--- src/rtl/bidsn_engine.sv ---
// bidsn_engine -- N-bidder sealed-bid auction engine.
//
// Holds per-bidder balances, a participation mask and a per-bid fee. Bids
// and retracts are taken while a round is open. The round resolves to the
// highest held bid, with ties going to the lowest bidder index. Configuration
// goes through a key-protected op bus (c_op/c_data).
//
// Optional feature: define BIDSN_LOCKOUT_EN to enable the brute-force
// unlock lockout (MAX_FAILS consecutive bad keys -> COOLDOWN_CYC-cycle lockout).
//
// Ports:
//   clk, reset        clock (rising edge), async active-high reset
//   bid, retract      per-bidder strobes
//   bid_amt           bidder i amount at [i*AMT_W +: AMT_W]
//   c_start           round open while high
//   c_op, c_data      control op and operand
//   ack, err          per-bidder accept pulse / 2-bit error code
//   win, round_over   winner pulse / end-of-round pulse
//   ready             high in IDLE
//   ctl_err           control-op status code
//   balance           packed per-bidder balances
//   max_bid           last winning amount, zero-extended
module bidsn_engine #(
  parameter int N_BIDDERS    = 4,
  parameter int AMT_W        = 16,
  parameter int BAL_W        = 32,
  parameter int MAX_FAILS    = 3,
  parameter int COOLDOWN_CYC = 16
) (
  input  logic                         clk,
  input  logic                         reset,
  input  logic [N_BIDDERS-1:0]         bid,
  input  logic [N_BIDDERS-1:0]         retract,
  input  logic [N_BIDDERS*AMT_W-1:0]   bid_amt,
  input  logic                         c_start,
  input  logic [3:0]                   c_op,
  input  logic [31:0]                  c_data,
  output logic [N_BIDDERS-1:0]         ack,
  output logic [2*N_BIDDERS-1:0]       err,
  output logic [N_BIDDERS-1:0]         win,
  output logic                         ready,
  output logic                         round_over,
  output logic [2:0]                   ctl_err,
  output logic [N_BIDDERS*BAL_W-1:0]   balance,
  output logic [BAL_W-1:0]             max_bid
);

  if (N_BIDDERS < 2 || N_BIDDERS > 8 || BAL_W < AMT_W + 1 ||
      MAX_FAILS < 1 || COOLDOWN_CYC < 1) begin : g_param_check
    $error("bidsn_engine: illegal parameter set");
  end

  localparam logic [3:0] OP_UNLOCK = 4'd1;
  localparam logic [3:0] OP_LOCK   = 4'd2;
  localparam logic [3:0] OP_WBAL   = 4'd3;
  localparam logic [3:0] OP_MASK   = 4'd4;
  localparam logic [3:0] OP_FEE    = 4'd5;
  localparam logic [3:0] OP_SEL    = 4'd7;

  typedef enum logic [1:0] {S_UNLOCKED, S_IDLE, S_ROUND, S_RESOLVE} state_t;
  typedef enum logic [2:0] {CE_OK, CE_BADKEY, CE_ILLEGAL, CE_CSTART,
                            CE_LOCKOUT, CE_INDEX} ctl_code_t;
  typedef enum logic [1:0] {BE_OK, BE_FUNDS, BE_CLOSED, BE_NOBID} bid_code_t;

  state_t                 r_state;
  logic [BAL_W-1:0]       r_bal [N_BIDDERS];
  logic [AMT_W-1:0]       r_held [N_BIDDERS];
  logic [N_BIDDERS-1:0]   r_held_v;
  logic [N_BIDDERS-1:0]   r_mask;
  logic [AMT_W-1:0]       r_fee;
  logic [31:0]            r_key;
  logic [2:0]             r_idx;

  logic [N_BIDDERS-1:0]   r_ack;
  logic [2*N_BIDDERS-1:0] r_err;
  logic [N_BIDDERS-1:0]   r_win;
  logic                   r_ready;
  logic                   r_round_over;
  logic [2:0]             r_ctl_err;
  logic [BAL_W-1:0]       r_max_bid;

`ifdef BIDSN_LOCKOUT_EN
  localparam int FAIL_W = $clog2(MAX_FAILS + 1);
  localparam int COOL_W = $clog2(COOLDOWN_CYC + 1);
  logic [FAIL_W-1:0]      r_fails;
  logic [COOL_W-1:0]      r_cool;
`endif

  logic                   w_lockout;
  logic                   w_accepting;
  logic                   w_in_round;
  logic [N_BIDDERS-1:0]   w_afford;
  logic                   w_found;
  logic [2:0]             w_win_idx;
  logic [AMT_W-1:0]       w_win_amt;
  ctl_code_t              w_ctl_code;
  logic                   w_unlock_ok, w_unlock_bad, w_lock;
  logic                   w_sel, w_wbal, w_wmask, w_wfee;

`ifdef BIDSN_LOCKOUT_EN
  assign w_lockout = (r_cool != '0);
`else
  assign w_lockout = 1'b0;
`endif

  assign w_accepting = (r_state == S_ROUND) && c_start;
  assign w_in_round  = (r_state == S_ROUND) || (r_state == S_RESOLVE);

  // Funds check at BAL_W+1 bits so amt+fee cannot wrap.
  always_comb begin
    w_afford = '0;
    for (int unsigned i = 0; i < N_BIDDERS; i++) begin
      w_afford[i] = ((BAL_W+1)'(bid_amt[i*AMT_W +: AMT_W]) + (BAL_W+1)'(r_fee))
                    <= (BAL_W+1)'(r_bal[i]);
    end
  end

  // Strict '>' during the ascending scan keeps the lowest index on ties.
  always_comb begin
    w_found   = 1'b0;
    w_win_idx = '0;
    w_win_amt = '0;
    for (int unsigned i = 0; i < N_BIDDERS; i++) begin
      if (r_held_v[i] && (!w_found || r_held[i] > w_win_amt)) begin
        w_found   = 1'b1;
        w_win_idx = 3'(i);
        w_win_amt = r_held[i];
      end
    end
  end

  always_comb begin
    w_ctl_code   = CE_OK;
    w_unlock_ok  = 1'b0;
    w_unlock_bad = 1'b0;
    w_lock       = 1'b0;
    w_sel        = 1'b0;
    w_wbal       = 1'b0;
    w_wmask      = 1'b0;
    w_wfee       = 1'b0;
    case (c_op)
      OP_UNLOCK: begin
        if (w_in_round)          w_ctl_code = CE_ILLEGAL;
        else if (w_lockout)      w_ctl_code = CE_LOCKOUT;
        else if (c_data == r_key) w_unlock_ok = 1'b1;
        else begin
          w_ctl_code   = CE_BADKEY;
          w_unlock_bad = 1'b1;
        end
      end
      OP_LOCK: begin
        if (w_in_round) w_ctl_code = CE_ILLEGAL;
        else            w_lock     = 1'b1;
      end
      OP_WBAL: begin
        if (r_state != S_UNLOCKED) w_ctl_code = CE_ILLEGAL;
        else                       w_wbal     = 1'b1;
      end
      OP_MASK: begin
        if (r_state != S_UNLOCKED) w_ctl_code = CE_ILLEGAL;
        else                       w_wmask    = 1'b1;
      end
      OP_FEE: begin
        if (r_state != S_UNLOCKED) w_ctl_code = CE_ILLEGAL;
        else                       w_wfee     = 1'b1;
      end
      OP_SEL: begin
        if (r_state != S_UNLOCKED)                 w_ctl_code = CE_ILLEGAL;
        else if (c_data[2:0] > 3'(N_BIDDERS - 1))  w_ctl_code = CE_INDEX;
        else                                       w_sel      = 1'b1;
      end
      default: ;
    endcase
    if (w_ctl_code == CE_OK && r_state == S_UNLOCKED && c_start)
      w_ctl_code = CE_CSTART;
  end

  always_ff @(posedge clk or posedge reset) begin
    if (reset) begin
      r_state      <= S_UNLOCKED;
      for (int unsigned i = 0; i < N_BIDDERS; i++) begin
        r_bal[i]  <= '0;
        r_held[i] <= '0;
      end
      r_held_v     <= '0;
      r_mask       <= '1;
      r_fee        <= '0;
      r_key        <= '0;
      r_idx        <= '0;
      r_ack        <= '0;
      r_err        <= '0;
      r_win        <= '0;
      r_ready      <= 1'b0;
      r_round_over <= 1'b0;
      r_ctl_err    <= '0;
      r_max_bid    <= '0;
`ifdef BIDSN_LOCKOUT_EN
      r_fails      <= '0;
      r_cool       <= '0;
`endif
    end else begin
      r_ack        <= '0;
      r_err        <= '0;
      r_win        <= '0;
      r_round_over <= 1'b0;
      r_ctl_err    <= w_ctl_code;
      // ready follows the state of the previous cycle.
      r_ready      <= (r_state == S_IDLE);

      if (w_sel)   r_idx  <= c_data[2:0];
      if (w_wmask) r_mask <= c_data[N_BIDDERS-1:0];
      if (w_wfee)  r_fee  <= AMT_W'(c_data);
      if (w_lock)  r_key  <= c_data;

      case (r_state)
        S_UNLOCKED: if (w_lock) r_state <= S_IDLE;
        S_IDLE: begin
          if (w_unlock_ok) r_state <= S_UNLOCKED;
          else if (c_start) begin
            r_state  <= S_ROUND;
            r_held_v <= '0;
          end
        end
        S_ROUND: if (!c_start) r_state <= S_RESOLVE;
        S_RESOLVE: begin
          r_round_over <= 1'b1;
          r_max_bid    <= w_found ? BAL_W'(w_win_amt) : '0;
          r_held_v     <= '0;
          r_state      <= S_IDLE;
        end
        default: r_state <= S_UNLOCKED;
      endcase

      for (int unsigned i = 0; i < N_BIDDERS; i++) begin
        if (w_accepting) begin
          if (retract[i]) begin
            if (r_held_v[i]) begin
              r_held_v[i] <= 1'b0;
              r_ack[i]    <= 1'b1;
            end else begin
              r_err[2*i +: 2] <= BE_NOBID;
            end
          end else if (bid[i]) begin
            if (!r_mask[i])        r_err[2*i +: 2] <= BE_CLOSED;
            else if (!w_afford[i]) r_err[2*i +: 2] <= BE_FUNDS;
            else begin
              r_ack[i]    <= 1'b1;
              r_bal[i]    <= r_bal[i] - BAL_W'(r_fee);
              r_held[i]   <= bid_amt[i*AMT_W +: AMT_W];
              r_held_v[i] <= 1'b1;
            end
          end
        end else if (bid[i] || retract[i]) begin
          r_err[2*i +: 2] <= BE_CLOSED;
        end
        if (w_wbal && r_idx == 3'(i))
          r_bal[i] <= BAL_W'(c_data);
        if (r_state == S_RESOLVE && w_found && w_win_idx == 3'(i)) begin
          r_win[i] <= 1'b1;
          r_bal[i] <= r_bal[i] - BAL_W'(r_held[i]);
        end
      end

`ifdef BIDSN_LOCKOUT_EN
      if (r_cool != '0) begin
        r_cool <= r_cool - COOL_W'(1);
        if (r_cool == COOL_W'(1)) r_fails <= '0;
      end else if (w_unlock_bad) begin
        if (r_fails == FAIL_W'(MAX_FAILS - 1)) r_cool <= COOL_W'(COOLDOWN_CYC);
        r_fails <= r_fails + FAIL_W'(1);
      end else if (w_unlock_ok) begin
        r_fails <= '0;
      end
`endif
    end
  end

  assign ack        = r_ack;
  assign err        = r_err;
  assign win        = r_win;
  assign ready      = r_ready;
  assign round_over = r_round_over;
  assign ctl_err    = r_ctl_err;
  assign max_bid    = r_max_bid;

  for (genvar g = 0; g < N_BIDDERS; g++) begin : g_bal
    assign balance[g*BAL_W +: BAL_W] = r_bal[g];
  end

endmodule

--- config.mk ---
export PLATFORM = ihp-sg13g2
export DESIGN_NAME = bidsn_engine
export DESIGN_NICKNAME = d
export VERILOG_FILES = /design/src/rtl/bidsn_engine.sv
export SDC_FILE = /design/constraint.sdc
export NUM_CORES = 1
export LEC_CHECK = 0
export ABC_CLOCK_PERIOD_IN_PS = 14700
export BUFFER_PORTS_ARGS = -buffer_cell sg13g2_buf_2
export CAP_MARGIN = 30
export CORE_AREA = 20 20 320 323
export CTS_CLUSTER_SIZE = 7
export DETAILED_ROUTE_END_ITERATION = 7
export DIE_AREA = 0 0 340 343
export GPL_TIMING_DRIVEN = 0
export PLACE_DENSITY = 0.8
export SLEW_MARGIN = 40
export SYNTH_ARGS = -nofsm -noshare
export SYNTH_HDL_FRONTEND = slang
export SYNTH_SLANG_ARGS = --single-unit
--- constraint.sdc ---
create_clock -name clk -period 14.7 [get_ports clk]
set_input_delay 2.205 -clock clk [delete_from_list [all_inputs] [get_ports clk]]
set_output_delay 2.205 -clock clk [all_outputs]
set_load 0.05 [all_outputs]
==> parameters.txt, run 1 <==
Parameter                              Value

Status
  Run status ... complete, no violations

Hold path
  Critical hold path startpoint ... r_idx[2]$_DFFE_PP0P_
  End of the worst hold path ... r_idx[2]$_DFFE_PP0P_
  Worst hold path class ... reg2reg
  Hold Path Cell Cnt ... 1

Setup path
  Critical path's top delay family ... buffers and inverters
  Reg2Reg Depth ... 41
  Critical Path Start Type ... primary input
  CP max FO ... 8
  Max incr delay on CP ... ~0.3 ns
  Critical path start-end classification ... in2reg
  Sum of buffers and inverters on the critical path ... 13
  Beginning of the worst register-to-register path ... r_held[44]$_DFFE_PP0P_
  Required time of the critical path ... around 15 ns
  Worst EP arrival ... 6.87 ns
  Launch point of the worst path ... bid_amt[1]
  Reg-to-Reg End ... balance[79]$_DFFE_PP0P_
  Worst reg-to-reg setup slack ... about 8.0 ns
  Nature of the critical path endpoint ... register
  Most Frequent Cell on Critical Path ... sg13g2_buf_1
  Cell at the slowest stage of the critical path ... sg13g2_buf_1

Power
  Post-route total power ... 6.46 mW
  Worst IR Drop VDD ... roughly 0.0019 V
  Power density over the cells ... 108 nW/um2
  Static power due to leakage ... 2200 nW

Global routing
  Vias in the first global route ... 30281
  Metal4 layer usage reported by global route ... 2.36%
  Highest-utilization routing layer at the global route stage ... Metal2
  Number of antenna violations at the first check in global routing ... 0
  First-pass GRT wire length ... between 200000 and 250000 um
  Pin count of the biggest net entering global routing ... 9
  Metal2 demand-to-capacity share in global routing ... 40.9%
  Total Routing Usage GR ... 18.0%
  Fraction of Metal3 tracks used by global routing ... about 30%
  Aggregate global routing overflow ... 0

Layout
  Antenna Cells ... 0
  Post-Layout Inst Area ... 59600 um2
  Number of nets in the final layout ... 4929
  Final Core Density ... 66.6%
  Growth of design area from synthesis to finish ... 11.5%
  Ratio of cells with drive above 1 in the final layout ... 8.73%

Clock tree
  CTS tree ... built
  Number of H-tree branching levels ... 3
  Clock tree sinks ... 290
  CTS clk-pin slew, worst paths ... 0.02 ns
  Post-cts gate resize count ... 0
  Clock insertion delay at the later pin of the skew report ... 0.30 ns
  Post-CTS Setup Bufs ... 0
  Number of buffers on the longest clock path ... 3
  Post-cts hold buffer count ... 0
  Clock root buffer master ... sg13g2_buf_16
  Clock buffers created by TritonCTS ... between 50 and 60

Synthesis
  Cell types with the highest counts after synthesis ... sg13g2_buf_1 (465), sg13g2_o21ai_1 (453), sg13g2_nand2_1 (451), sg13g2_nor2_1 (388), sg13g2_dfrbpq_1 (290)
  Cells after synthesis ... 4320
  Number of synthesis warnings ... 1
  Biggest area contributors in the synthesized netlist ... sg13g2_dfrbpq_1 (27%), sg13g2_o21ai_1 (7.7%), sg13g2_xnor2_1 (7.3%)
  Cell accounting for the most synthesized area ... sg13g2_dfrbpq_1
  Post-synth top flop ... sg13g2_dfrbpq_1
  Synthesized flop and latch total ... 290
  Share of synthesized area occupied by flip-flops and latches ... 26.6%
  Unique cell type count in the Yosys netlist ... 44
  Average size of a mapped cell ... ~12 um2
  Netlist Area Pre-Place ... about 53000 um2
  Area share of the largest cell type after synthesis ... between 20% and 30%
  Cell with the most instances after synthesis ... sg13g2_buf_1

Floorplan
  Number of primary I/O pins ... 292
  Effective utilization at floorplan ... 59.7%
  Rows ... a little under 80
  Die area ... 117000 um2
  Standard cell core area ... 89400 um2
  Tap cells ... 0
  Die span in y ... 343 um
  Die span in x ... around 340 um

Flow run
  Max-cap violation count ... 0

Place
  Detailed placement HPWL ... 139000 um
  Gpl congestion ... 0.555
  Post-place instance area ... 57000 um2
  Port Buffer Count ... 179

Drt
  Drt drc ... 0
  Remaining number of nets flagged by the antenna check after routing ... 0
  Detailed-router iteration count before antenna repair ... 6
  Final wirelength ... 168000 um
  Post-detailed-route via-to-cell ratio ... 6.98
  Average routed wire per standard cell ... 34.8 um
  Via count of the routed design ... 33684
  Iteration-0 DRC Markers ... 3657

STA
  Worst Max-Slew Pin Slew ... 0.725 ns
  Unrepaired setup endpoints after global routing ... false
  Final-report hold violation count ... 0
  Final Cycle Share ... 45.8%
  F_max ... 149 MHz
  Worst slew slack as a fraction of its limit ... 71.1%
  Sum Neg Setup Slack ... 0 ns
  Count of final max-slew check failures ... 0
  Number of max-fanout violations in the final report ... 0
  Min Clock Period, post-route ... around 6.7 ns
  Clock tree skew after final layout ... roughly 0.02 ns
  Count of endpoints failing setup in the final report ... 0
==> worst max path at each step <==
| stage | endpoint | slack (ns) | depth (start not counted) |
|---|---|---|---|
| finish | balance[3]$_DFFE_PP0P_ | 7.97 | 33 |
| global route | balance[3]$_DFFE_PP0P_ | 7.72 | 33 |
| CTS | balance[3]$_DFFE_PP0P_ | 8.07 | 33 |
| detailed placement | balance[3]$_DFFE_PP0P_ | 7.77 | 33 |
| global placement | max_bid[1]$_DFFE_PP0P_ | 4.94 | 2 |
| floorplan | ack[0]$_DFF_PP0_ | 7.39 | 1 |
==> where the power goes <==
group	internal, mW	switching, mW	total [mW]
Clock	0.564	0.285	0.850
Combinational	1.47	2.52	3.99
Sequential	1.51	0.109	1.62
Total	3.54	2.91	6.46
==> flip-flops by register name, summed over array words and instances, names as in the netlist <==
signal and flops:
r_fee 16, ack 4, r_idx 3, r_held 64, r_mask 4, round_over 1
ctl_err 3, r_held_v 4, r_key 32, balance 128, ready 1, max_bid 16
win 4, r_state 2, err 8
==> logic make-up after synthesis <==
| logic type | count (synthesis) | share of synthesized area [%] |
|---|---|---|
| xor gates and xnor gates | 350 | 9.51 |
| muxes | 108 | 3.75 |
| AOI/OAI and AO/OA | 1068 | 20.5 |
| other | 1 | 0.0136 |
| and+or+nand+nor | 1668 | 26.8 |
| buffers and inverters | 835 | 12.8 |
| DFF | 290 | 26.6 |
==> cells in the final DEF, fill, tap and decap left out, drive strengths merged <==
| cell | instances |
|---|---|
| nor2b | 73 |
| or2 | 60 |
| nor4 | 48 |
| o21ai | 453 |
| xnor2 | 270 |
| nand2 | 461 |
| nor3 | 100 |
| nand3 | 172 |
| nor2 | 392 |
| tielo | 16 |
| a221oi | 138 |
| and4 | 7 |
| or4 | 14 |
| inv | 226 |
| a21o | 83 |
| or3 | 18 |
| nand3b | 25 |
| mux4 | 2 |
| nand2b | 107 |
| mux2 | 106 |
| xor2 | 80 |
| and3 | 33 |
| a22oi | 110 |
| and2 | 98 |
| dfrbpq | 290 |
| buf | 1097 |
| a21oi | 284 |
| nand4 | 60 |
==> metrics by stage <==
| stage | instances | worst slack (ns) | hold WS, ns |
|---|---|---|---|
| after floorplan | 4335 | 7.39 | 0.258 |
| after global placement | 4514 | 4.94 | 0.268 |
| after CTS | 4823 | 8.07 | 0.278 |
| after global routing | 4823 | 7.72 | 0.293 |
| final | 4823 | 7.97 | 0.278 |
| after detailed placement | 4765 | 7.77 | 0.270 |
==> routing by layer <==
| metal | wire length (um) | share of wire (%) |
|---|---|---|
| Metal3 | 76300 | 46 |
| Metal4 | 20500 | 12 |
| Metal2 | 69100 | 41 |
| Metal5 | 1770 | 1.1 |
==> cell type report <==
cell class	count	area, um2
sequential	290	14200
tie	16	116
fill	4734	29900
clock inverter	1	10.9
inverter	225	1260
timing repair buffer	430	3450
buffer	610	5590
clock buffer	57	2590
multi-input combinational	3194	32300
(Power assumes the default switching activity.)
==> inputs of run 2 (changes only) <==
- ABC_AREA: default -> 1
- ABC_CLOCK_PERIOD_IN_PS: 14700 -> 6600
- CORE_AREA: 20 20 320 323 -> 20 20 306 309
- DIE_AREA: 0 0 340 343 -> 0 0 326 329
- PLACE_DENSITY: 0.8 -> 0.81
- clock period: 14.7 -> 6.6 ns (I/O delays scaled with it)
==> run 2 against run 1 <==
  * Highest routed layer unchanged
  * Power increased by 110%
  * Sequential share of layout area is 1.9 points higher
  * Global-route usage is 1.2 points lower
  * Largest cell class unchanged
  * First-iteration DRC count shrank 27%
  * Utilization is 1.5 points higher
  * Combinational power rose by 100%
  * Clock skew decreased by 0.011 ns
  * Via count shrank 9.0%
  * Flip-flop and latch count did not move
  * Count of clock-buffer cells in the layout did not move
  * Critical path depth increased by 21
  * Critical path type is now reg2reg
  * Largest power group unchanged
==> parameters.txt, run 2 <==
Parameter                              Value

Layout
  Flip-flop count of the largest register after layout ... 128 (unchanged)
  Antenna Cells ... 0 (unchanged)
  Leading cell types in the layout, fill and taps excluded ... sg13g2_nand2_1 (1026), sg13g2_nor2_1 (553), sg13g2_inv_1 (497), sg13g2_o21ai_1 (468), sg13g2_buf_1 (432)
  Number of nets in the final layout ... 4967 (+0.77%)
  Commonest non-fill, non-tap cell in the layout ... sg13g2_nand2_1
  Growth of design area from synthesis to finish ... 13.6%
  Ratio of cells with drive above 1 in the final layout ... 11.1% (+2.3 points)
  Post-Layout Inst Area ... 55100 um2 (-7.4%)
  Final Core Density ... 68.1% (+1.5 points)

Floorplan
  Standard cell core area ... 81000 um2 (-9.5%)
  Die area ... 107000 um2 (-8.0%)
  Effective utilization at floorplan ... 60.0% (+0.24 points)
  Rows ... 75 (-5.1%)
  Die span in y ... 329 um (-4.1%)
  Die span in x ... 326 um (-4.1%)
  Number of primary I/O pins ... 292 (unchanged)
  Tap cells ... 0 (unchanged)

Setup path
  Max incr delay on CP ... 0.26 ns (-0.04 ns)
  Nature of the critical path endpoint ... register
  Critical path start-end classification ... reg2reg
  Most Frequent Cell on Critical Path ... sg13g2_nand2_2
  Cell at the slowest stage of the critical path ... sg13g2_buf_1
  Critical Path Start Type ... register
  Sum of buffers and inverters on the critical path ... 18 (+5)
  CP max FO ... 8 (unchanged)
  Critical path's top delay family ... simple AND/OR/NAND/NOR gates
  Worst EP arrival ... 6.41 ns (-0.46 ns)
  Required time of the critical path ... 6.74 ns (-8.10 ns)

Clock tree
  CTS clk-pin slew, worst paths ... 0.02 ns (about the same)
  Number of buffers on the longest clock path ... 3 (unchanged)
  Clock buffers created by TritonCTS ... 51 (unchanged)
  Clock insertion delay at the later pin of the skew report ... 0.29 ns (about the same)
  Clock root buffer master ... sg13g2_buf_16
  CTS tree ... built
  Clock tree sinks ... 290 (unchanged)
  Number of H-tree branching levels ... 3 (unchanged)

Flow run
  Max-cap violation count ... 0 (unchanged)

Power
  Power density over the cells ... 247 nW/um2 (+130%)
  Worst IR Drop VDD ... 0.00590 V (+210%)
  Static power due to leakage ... 1920 nW (-13%)

STA
  Clock tree skew after final layout ... 0.00919 ns (-0.0107 ns)
  Sum Neg Setup Slack ... 0 ns (unchanged)
  Final-report hold violation count ... 0 (unchanged)
  Worst hold slack after final layout ... 0.289 ns (+0.0115 ns)
  Worst Max-Slew Pin Slew ... 0.469 ns (-0.256 ns)
  Count of final max-slew check failures ... 0 (unchanged)
  Number of max-fanout violations in the final report ... 0 (unchanged)
  Unrepaired setup endpoints after global routing ... false
  F_max ... about 160 MHz
  Worst slew slack as a fraction of its limit ... 81.3% (+10 points)
  Count of endpoints failing setup in the final report ... 0 (unchanged)
  Setup slack after layout ... 0.328 ns (-7.64 ns)
  Final Cycle Share ... 95.0%
  Min Clock Period, post-route ... ~6.3 ns

Place
  Port Buffer Count ... 259 (+45%)
  Worst-case setup slack after placement ... 0.231 ns (-7.54 ns)
  Gpl congestion ... 0.551 (-0.58%)
  Post-place instance area ... 52400 um2 (-8.0%)
  Detailed placement HPWL ... 118000 um (-15%)

Synthesis
  Synthesized flop and latch total ... 290 (unchanged)
  Average size of a mapped cell ... 11.2 um2 (-9.2%)
  Post-synth top flop ... sg13g2_dfrbpq_1
  Cell with the most instances after synthesis ... sg13g2_nand2_1
  Unique cell type count in the Yosys netlist ... 37 (-16%)
  Cell accounting for the most synthesized area ... sg13g2_dfrbpq_1
  Share of synthesized area occupied by flip-flops and latches ... 29.3% (+2.7 points)
  Cell types with the highest counts after synthesis ... sg13g2_nand2_1 (1026), sg13g2_nor2_1 (553), sg13g2_inv_1 (497), sg13g2_o21ai_1 (468), sg13g2_dfrbpq_1 (290)
  Number of synthesis warnings ... 1 (unchanged)
  Netlist Area Pre-Place ... 48500 um2 (-9.1%)
  Cells after synthesis ... 4325 (+0.12%)
  Biggest area contributors in the synthesized netlist ... sg13g2_dfrbpq_1 (29%), sg13g2_nand2_1 (15%), sg13g2_o21ai_1 (8.7%)
  Area share of the largest cell type after synthesis ... 29.3% (+2.7 points)

Drt
  Iteration-0 DRC Markers ... 2670 (-27%)
  Remaining number of nets flagged by the antenna check after routing ... 0 (unchanged)
  Drt drc ... 0 (unchanged)
  Detailed-router iteration count before antenna repair ... 6 (unchanged)
  Final wirelength ... 142000 um (-16%)
  Post-detailed-route via-to-cell ratio ... 6.31 (-9.7%)
  Via count of the routed design ... 30653 (-9.0%)
  Average routed wire per standard cell ... 29.1 um (-16%)

Global routing
  Number of antenna violations at the first check in global routing ... 0 (unchanged)
  Vias in the first global route ... 28061 (-7.3%)
  Aggregate global routing overflow ... 0 (unchanged)
  Total Routing Usage GR ... 16.8% (-1.2 points)
  Pin count of the biggest net entering global routing ... 9 (unchanged)
  First-pass GRT wire length ... 206000 um (-13%)

Hold path
  Worst hold path class ... reg2reg

Status
  Run status ... complete, no violations
## run 2: per-stage QoR
step | power (mW) | instances
finish | 13.6 | 4861
global route | 14.5 | 4861
CTS | 13.4 | 4850
detailed placement | 11.5 | 4792
global placement | 11.3 | 4599
floorplan | 9.59 | 4340
## run 2: tightest hold or removal path: stages (launching register included)
cell and delay (ns):
sg13g2_dfrbpq_1 0.17, sg13g2_nand2_1 0.04, sg13g2_o21ai_1 0.04
## run 2: cell families after synthesis
group	count (synthesis)	share of synthesized area, %
AOI/OAI and AO/OA	852	16.5
xor gates and xnor gates	186	5.56
buffers and inverters	853	13.4
DFF	290	29.3
muxes	17	0.635
other	1	0.0150
and+or+nand+nor	2126	34.6
## run 2: final cells by class
| type | count | area (um2) |
|---|---|---|
| clock buffer | 57 | 2590 |
| inverter | 508 | 2820 |
| buffer | 345 | 3680 |
| multi-input combinational | 3181 | 27800 |
| timing repair buffer | 463 | 3880 |
| sequential | 290 | 14200 |
| fill | 4360 | 25800 |
| clock inverter | 1 | 10.9 |
| tie | 16 | 116 |
## run 2: final timing paths
kind / start / end / slack [ns] / depth (start not counted)
max in group asynchronous: reset / balance[90]$_DFFE_PP0P_ / 4.27 / 7
min reg2reg: r_held[4]$_DFFE_PP0P_ / r_held[4]$_DFFE_PP0P_ / 0.29 / 2
max reg2reg: r_held_v[0]$_DFF_PP0_ / balance[36]$_DFFE_PP0P_ / 0.33 / 54
min: r_held[4]$_DFFE_PP0P_ / r_held[4]$_DFFE_PP0P_ / 0.29 / 2
min in group asynchronous: reset / r_held[11]$_DFFE_PP0P_ / 1.41 / 4
max: r_held_v[0]$_DFF_PP0_ / balance[36]$_DFFE_PP0P_ / 0.33 / 54
## run 2: power breakdown
group / total (mW) / switching, mW / internal, mW
Combinational: 8.00 / 5.15 / 2.85
Clock: 1.87 / 0.612 / 1.25
Sequential: 3.76 / 0.312 / 3.44
Total: 13.6 / 6.08 / 7.55
## run 2: repair_timing
action                     4_1_cts  5_1_grt
hold buffers                     0        0
setup buffers                    0       11
resized for setup                0        3
setup endpoints to repair        0       24
## run 2: per-layer routing
metal | global-route usage (%) | vias to the layer above | wire, um
Metal1 | - | 14962 | -
Metal2 | 39.1 | 13709 | 60600
Metal3 | 27.5 | 1907 | 64400
Metal4 | 1.82 | 75 | 15800
Metal5 | 0.152 | - | 812
==> inputs of run 3 (changes only) <==
--- a/config.mk
+++ b/config.mk
@@ -10,8 +10,8 @@
 export BUFFER_PORTS_ARGS = -buffer_cell sg13g2_buf_2
 export CAP_MARGIN = 30
-export CORE_AREA = 20 20 306 309
+export CORE_AREA = 18 18 304 307
 export CTS_CLUSTER_SIZE = 7
 export DETAILED_ROUTE_END_ITERATION = 7
-export DIE_AREA = 0 0 326 329
+export DIE_AREA = 0 0 322 325
 export GPL_TIMING_DRIVEN = 0
 export PLACE_DENSITY = 0.81
==> constraint.sdc (replaced) <==
create_clock -name clk -period 6.6 [get_ports clk]
set_input_delay 0.33 -clock clk [delete_from_list [all_inputs] [get_ports clk]]
set_output_delay 0.33 -clock clk [all_outputs]
set_load 0.05 [all_outputs]
==> run 3 against run 2 <==
  * Power is essentially flat
  * Via count shrank 0.70%
  * Final cell count is essentially flat
  * Count of clock-buffer cells in the layout is the same
  * Flip-flop and latch count is the same
  * Critical path depth shrank 1
  * Critical endpoint is now balance[35]$_DFFE_PP0P_
  * Largest power group unchanged
==> parameters.txt, run 3 (synthesis gave the netlist of run 2 again) <==
Parameter                              Value

Floorplan
  Die span in y ... 325 um (-1.2%)
  Number of primary I/O pins ... 292 (unchanged)
  Rows ... 76 (+1.3%)
  Die span in x ... 322 um (-1.2%)
  Tap cells ... 0 (unchanged)
  Effective utilization at floorplan ... 59.2% (-0.79 points)
  Standard cell core area ... 82000 um2 (+1.3%)
  Die area ... 105000 um2 (-2.4%)

Setup path
  CP max FO ... 8 (unchanged)
  Beginning of the worst register-to-register path ... r_held_v[0]$_DFF_PP0_
  Required time of the critical path ... 6.75 ns (about the same)
  Critical Path Start Type ... register
  Cell at the slowest stage of the critical path ... sg13g2_o21ai_1
  Most Frequent Cell on Critical Path ... sg13g2_nand2_2
  Critical path start-end classification ... reg2reg
  Max incr delay on CP ... 0.37 ns (+0.11 ns)
  Launch point of the worst path ... r_held_v[0]$_DFF_PP0_
  Worst EP arrival ... 6.30 ns (-0.11 ns)
  Nature of the critical path endpoint ... register

Power
  Static power due to leakage ... 1980 nW (+3.2%)
  Power density over the cells ... 247 nW/um2 (about the same)
  Worst IR Drop VDD ... 0.00587 V (-0.67%)

Clock tree
  Clock insertion delay at the later pin of the skew report ... 0.29 ns (about the same)
  Post-cts hold buffer count ... 0 (unchanged)
  CTS clk-pin slew, worst paths ... 0.03 ns (about the same)
  Clock tree sinks ... 290 (unchanged)
  Number of H-tree branching levels ... 3 (unchanged)
  Clock buffers created by TritonCTS ... 51 (unchanged)
  Clock root buffer master ... sg13g2_buf_16
  CTS tree ... built
  Number of buffers on the longest clock path ... 3 (unchanged)

Layout
  Final Non-Filler Cells ... 4862 (+0.021%)
  Flip-flop count of the largest register after layout ... 128 (unchanged)
  Leading cell types in the layout, fill and taps excluded ... sg13g2_nand2_1 (1026), sg13g2_nor2_1 (553), sg13g2_inv_1 (497), sg13g2_o21ai_1 (468), sg13g2_buf_1 (435)
  Number of nets in the final layout ... 4968 (+0.020%)
  Commonest non-fill, non-tap cell in the layout ... sg13g2_nand2_1
  Antenna Cells ... 0 (unchanged)
  Ratio of cells with drive above 1 in the final layout ... 11.0% (-0.064 points)
  Growth of design area from synthesis to finish ... 13.6% (about the same)
  Post-Layout Inst Area ... 55100 um2 (about the same)

STA
  Final-report hold violation count ... 0 (unchanged)
  Worst slew slack as a fraction of its limit ... 82.8% (+1.5 points)
  Count of final max-slew check failures ... 0 (unchanged)
  Min Clock Period, post-route ... 6.15 ns (-0.120 ns)
  Worst hold slack after final layout ... 0.224 ns (-0.0650 ns)
  Unrepaired setup endpoints after global routing ... false
  Number of max-fanout violations in the final report ... 0 (unchanged)
  Count of endpoints failing setup in the final report ... 0 (unchanged)
  Clock tree skew after final layout ... 0.0173 ns (+0.00810 ns)
  Setup slack after layout ... 0.448 ns (+0.120 ns)
  F_max ... 163 MHz (+2.0%)
  Worst Max-Slew Pin Slew ... 0.432 ns (-0.0368 ns)
  Final Cycle Share ... 93.2% (-1.8 points)

Global routing
  Total Routing Usage GR ... 17.2% (+0.35 points)
  First-pass GRT wire length ... 206000 um (-0.12%)
  Aggregate global routing overflow ... 0 (unchanged)
  Number of antenna violations at the first check in global routing ... 0 (unchanged)
  Pin count of the biggest net entering global routing ... 9 (unchanged)
  Vias in the first global route ... 27977 (-0.30%)

Drt
  Detailed-router iteration count before antenna repair ... 5 (-1)
  Via count of the routed design ... 30437 (-0.70%)
  Final wirelength ... 141000 um (-0.59%)
  Drt drc ... 0 (unchanged)
  Iteration-0 DRC Markers ... 2780 (+4.1%)
  Remaining number of nets flagged by the antenna check after routing ... 0 (unchanged)
  Post-detailed-route via-to-cell ratio ... 6.26 (-0.73%)
  Average routed wire per standard cell ... 28.9 um (-0.61%)

Place
  Gpl congestion ... 0.536 (-2.8%)
  Cell Count Post-Placement ... 4794 (+0.042%)
  Detailed placement HPWL ... 117000 um (-0.91%)
  Post-place instance area ... 52400 um2 (about the same)
  Worst-case setup slack after placement ... 0.354 ns (+0.123 ns)
  Port Buffer Count ... 259 (unchanged)

Flow run
  Max-cap violation count ... 0 (unchanged)

Hold path
  Worst hold path class ... in2reg
  Critical hold path startpoint ... retract[1]

Status
  Run status ... complete, no violations
## run 3: cell types whose count changed in the layout (fill, tap and decap cells not counted)
cell            previous run  this run
sg13g2_buf_1             432       435
sg13g2_a21oi_2            13        12
sg13g2_a21oi_1           269       270
sg13g2_buf_2             300       298
## run 3: metrics by stage
stage | utilization (%) | TNS [ns] | total power, mW
2_1_floorplan | - | 0 | 9.59
3_3_place_gp | 62.2 | -270.78 | 11.3
3_5_place_dp | 63.9 | 0 | 11.5
4_1_cts | 67.0 | 0 | 13.4
5_1_grt | 67.2 | 0 | 14.5
6_report | 67.2 | 0 | 13.6
## run 3: routing by layer
| layer | track usage (%) | wire, um |
|---|---|---|
| Metal5 | 0 | 456 |
| Metal4 | 2.16 | 15400 |
| Metal3 | 28.1 | 63200 |
| Metal2 | 39.5 | 61600 |
## run 3: repair_timing
item,in CTS,in global routing
endpoints found under the hold margin,0,0
setup endpoints to repair,0,16
setup buffers,0,10
resized for setup,0,1
## run 3: worst max-delay path, delay by kind of cell, from the launching register on
family	cells	cell delay [ns]
AOI/OAI and AO/OA	3	0.63
buffers and inverters	18	2.52
DFF	1	0.24
and+or+nand+nor	32	2.58
## run 3: area by class of cell
type,count,area (um2)
multi-input combinational,3181,27800
fill,4432,26900
buffer,345,3680
sequential,290,14200
clock buffer,57,2590
inverter,508,2820
tie,16,116
clock inverter,1,10.9
timing repair buffer,464,3880
## run 3: power breakdown
| group | internal (mW) | switching [mW] | total [mW] |
|---|---|---|---|
| combinational | 2.84 | 5.13 | 7.98 |
| clock | 1.26 | 0.624 | 1.88 |
| sequential | 3.44 | 0.318 | 3.76 |
| total | 7.54 | 6.08 | 13.6 |
## run 3: path summary, 6_finish.rpt
kind | to | slack [ns] | depth (start not counted)
worst min-delay path | r_held_v[1]$_DFF_PP0_ | 0.22 | 2
worst min register to register | r_key[29]$_DFFE_PP0P_ | 0.29 | 2
min in group asynchronous | r_held[63]$_DFFE_PP0P_ | 0.84 | 4
max in group asynchronous | balance[11]$_DFFE_PP0P_ | 4.87 | 7
worst max register to register | balance[35]$_DFFE_PP0P_ | 0.45 | 53
worst max-delay path | balance[35]$_DFFE_PP0P_ | 0.45 | 53
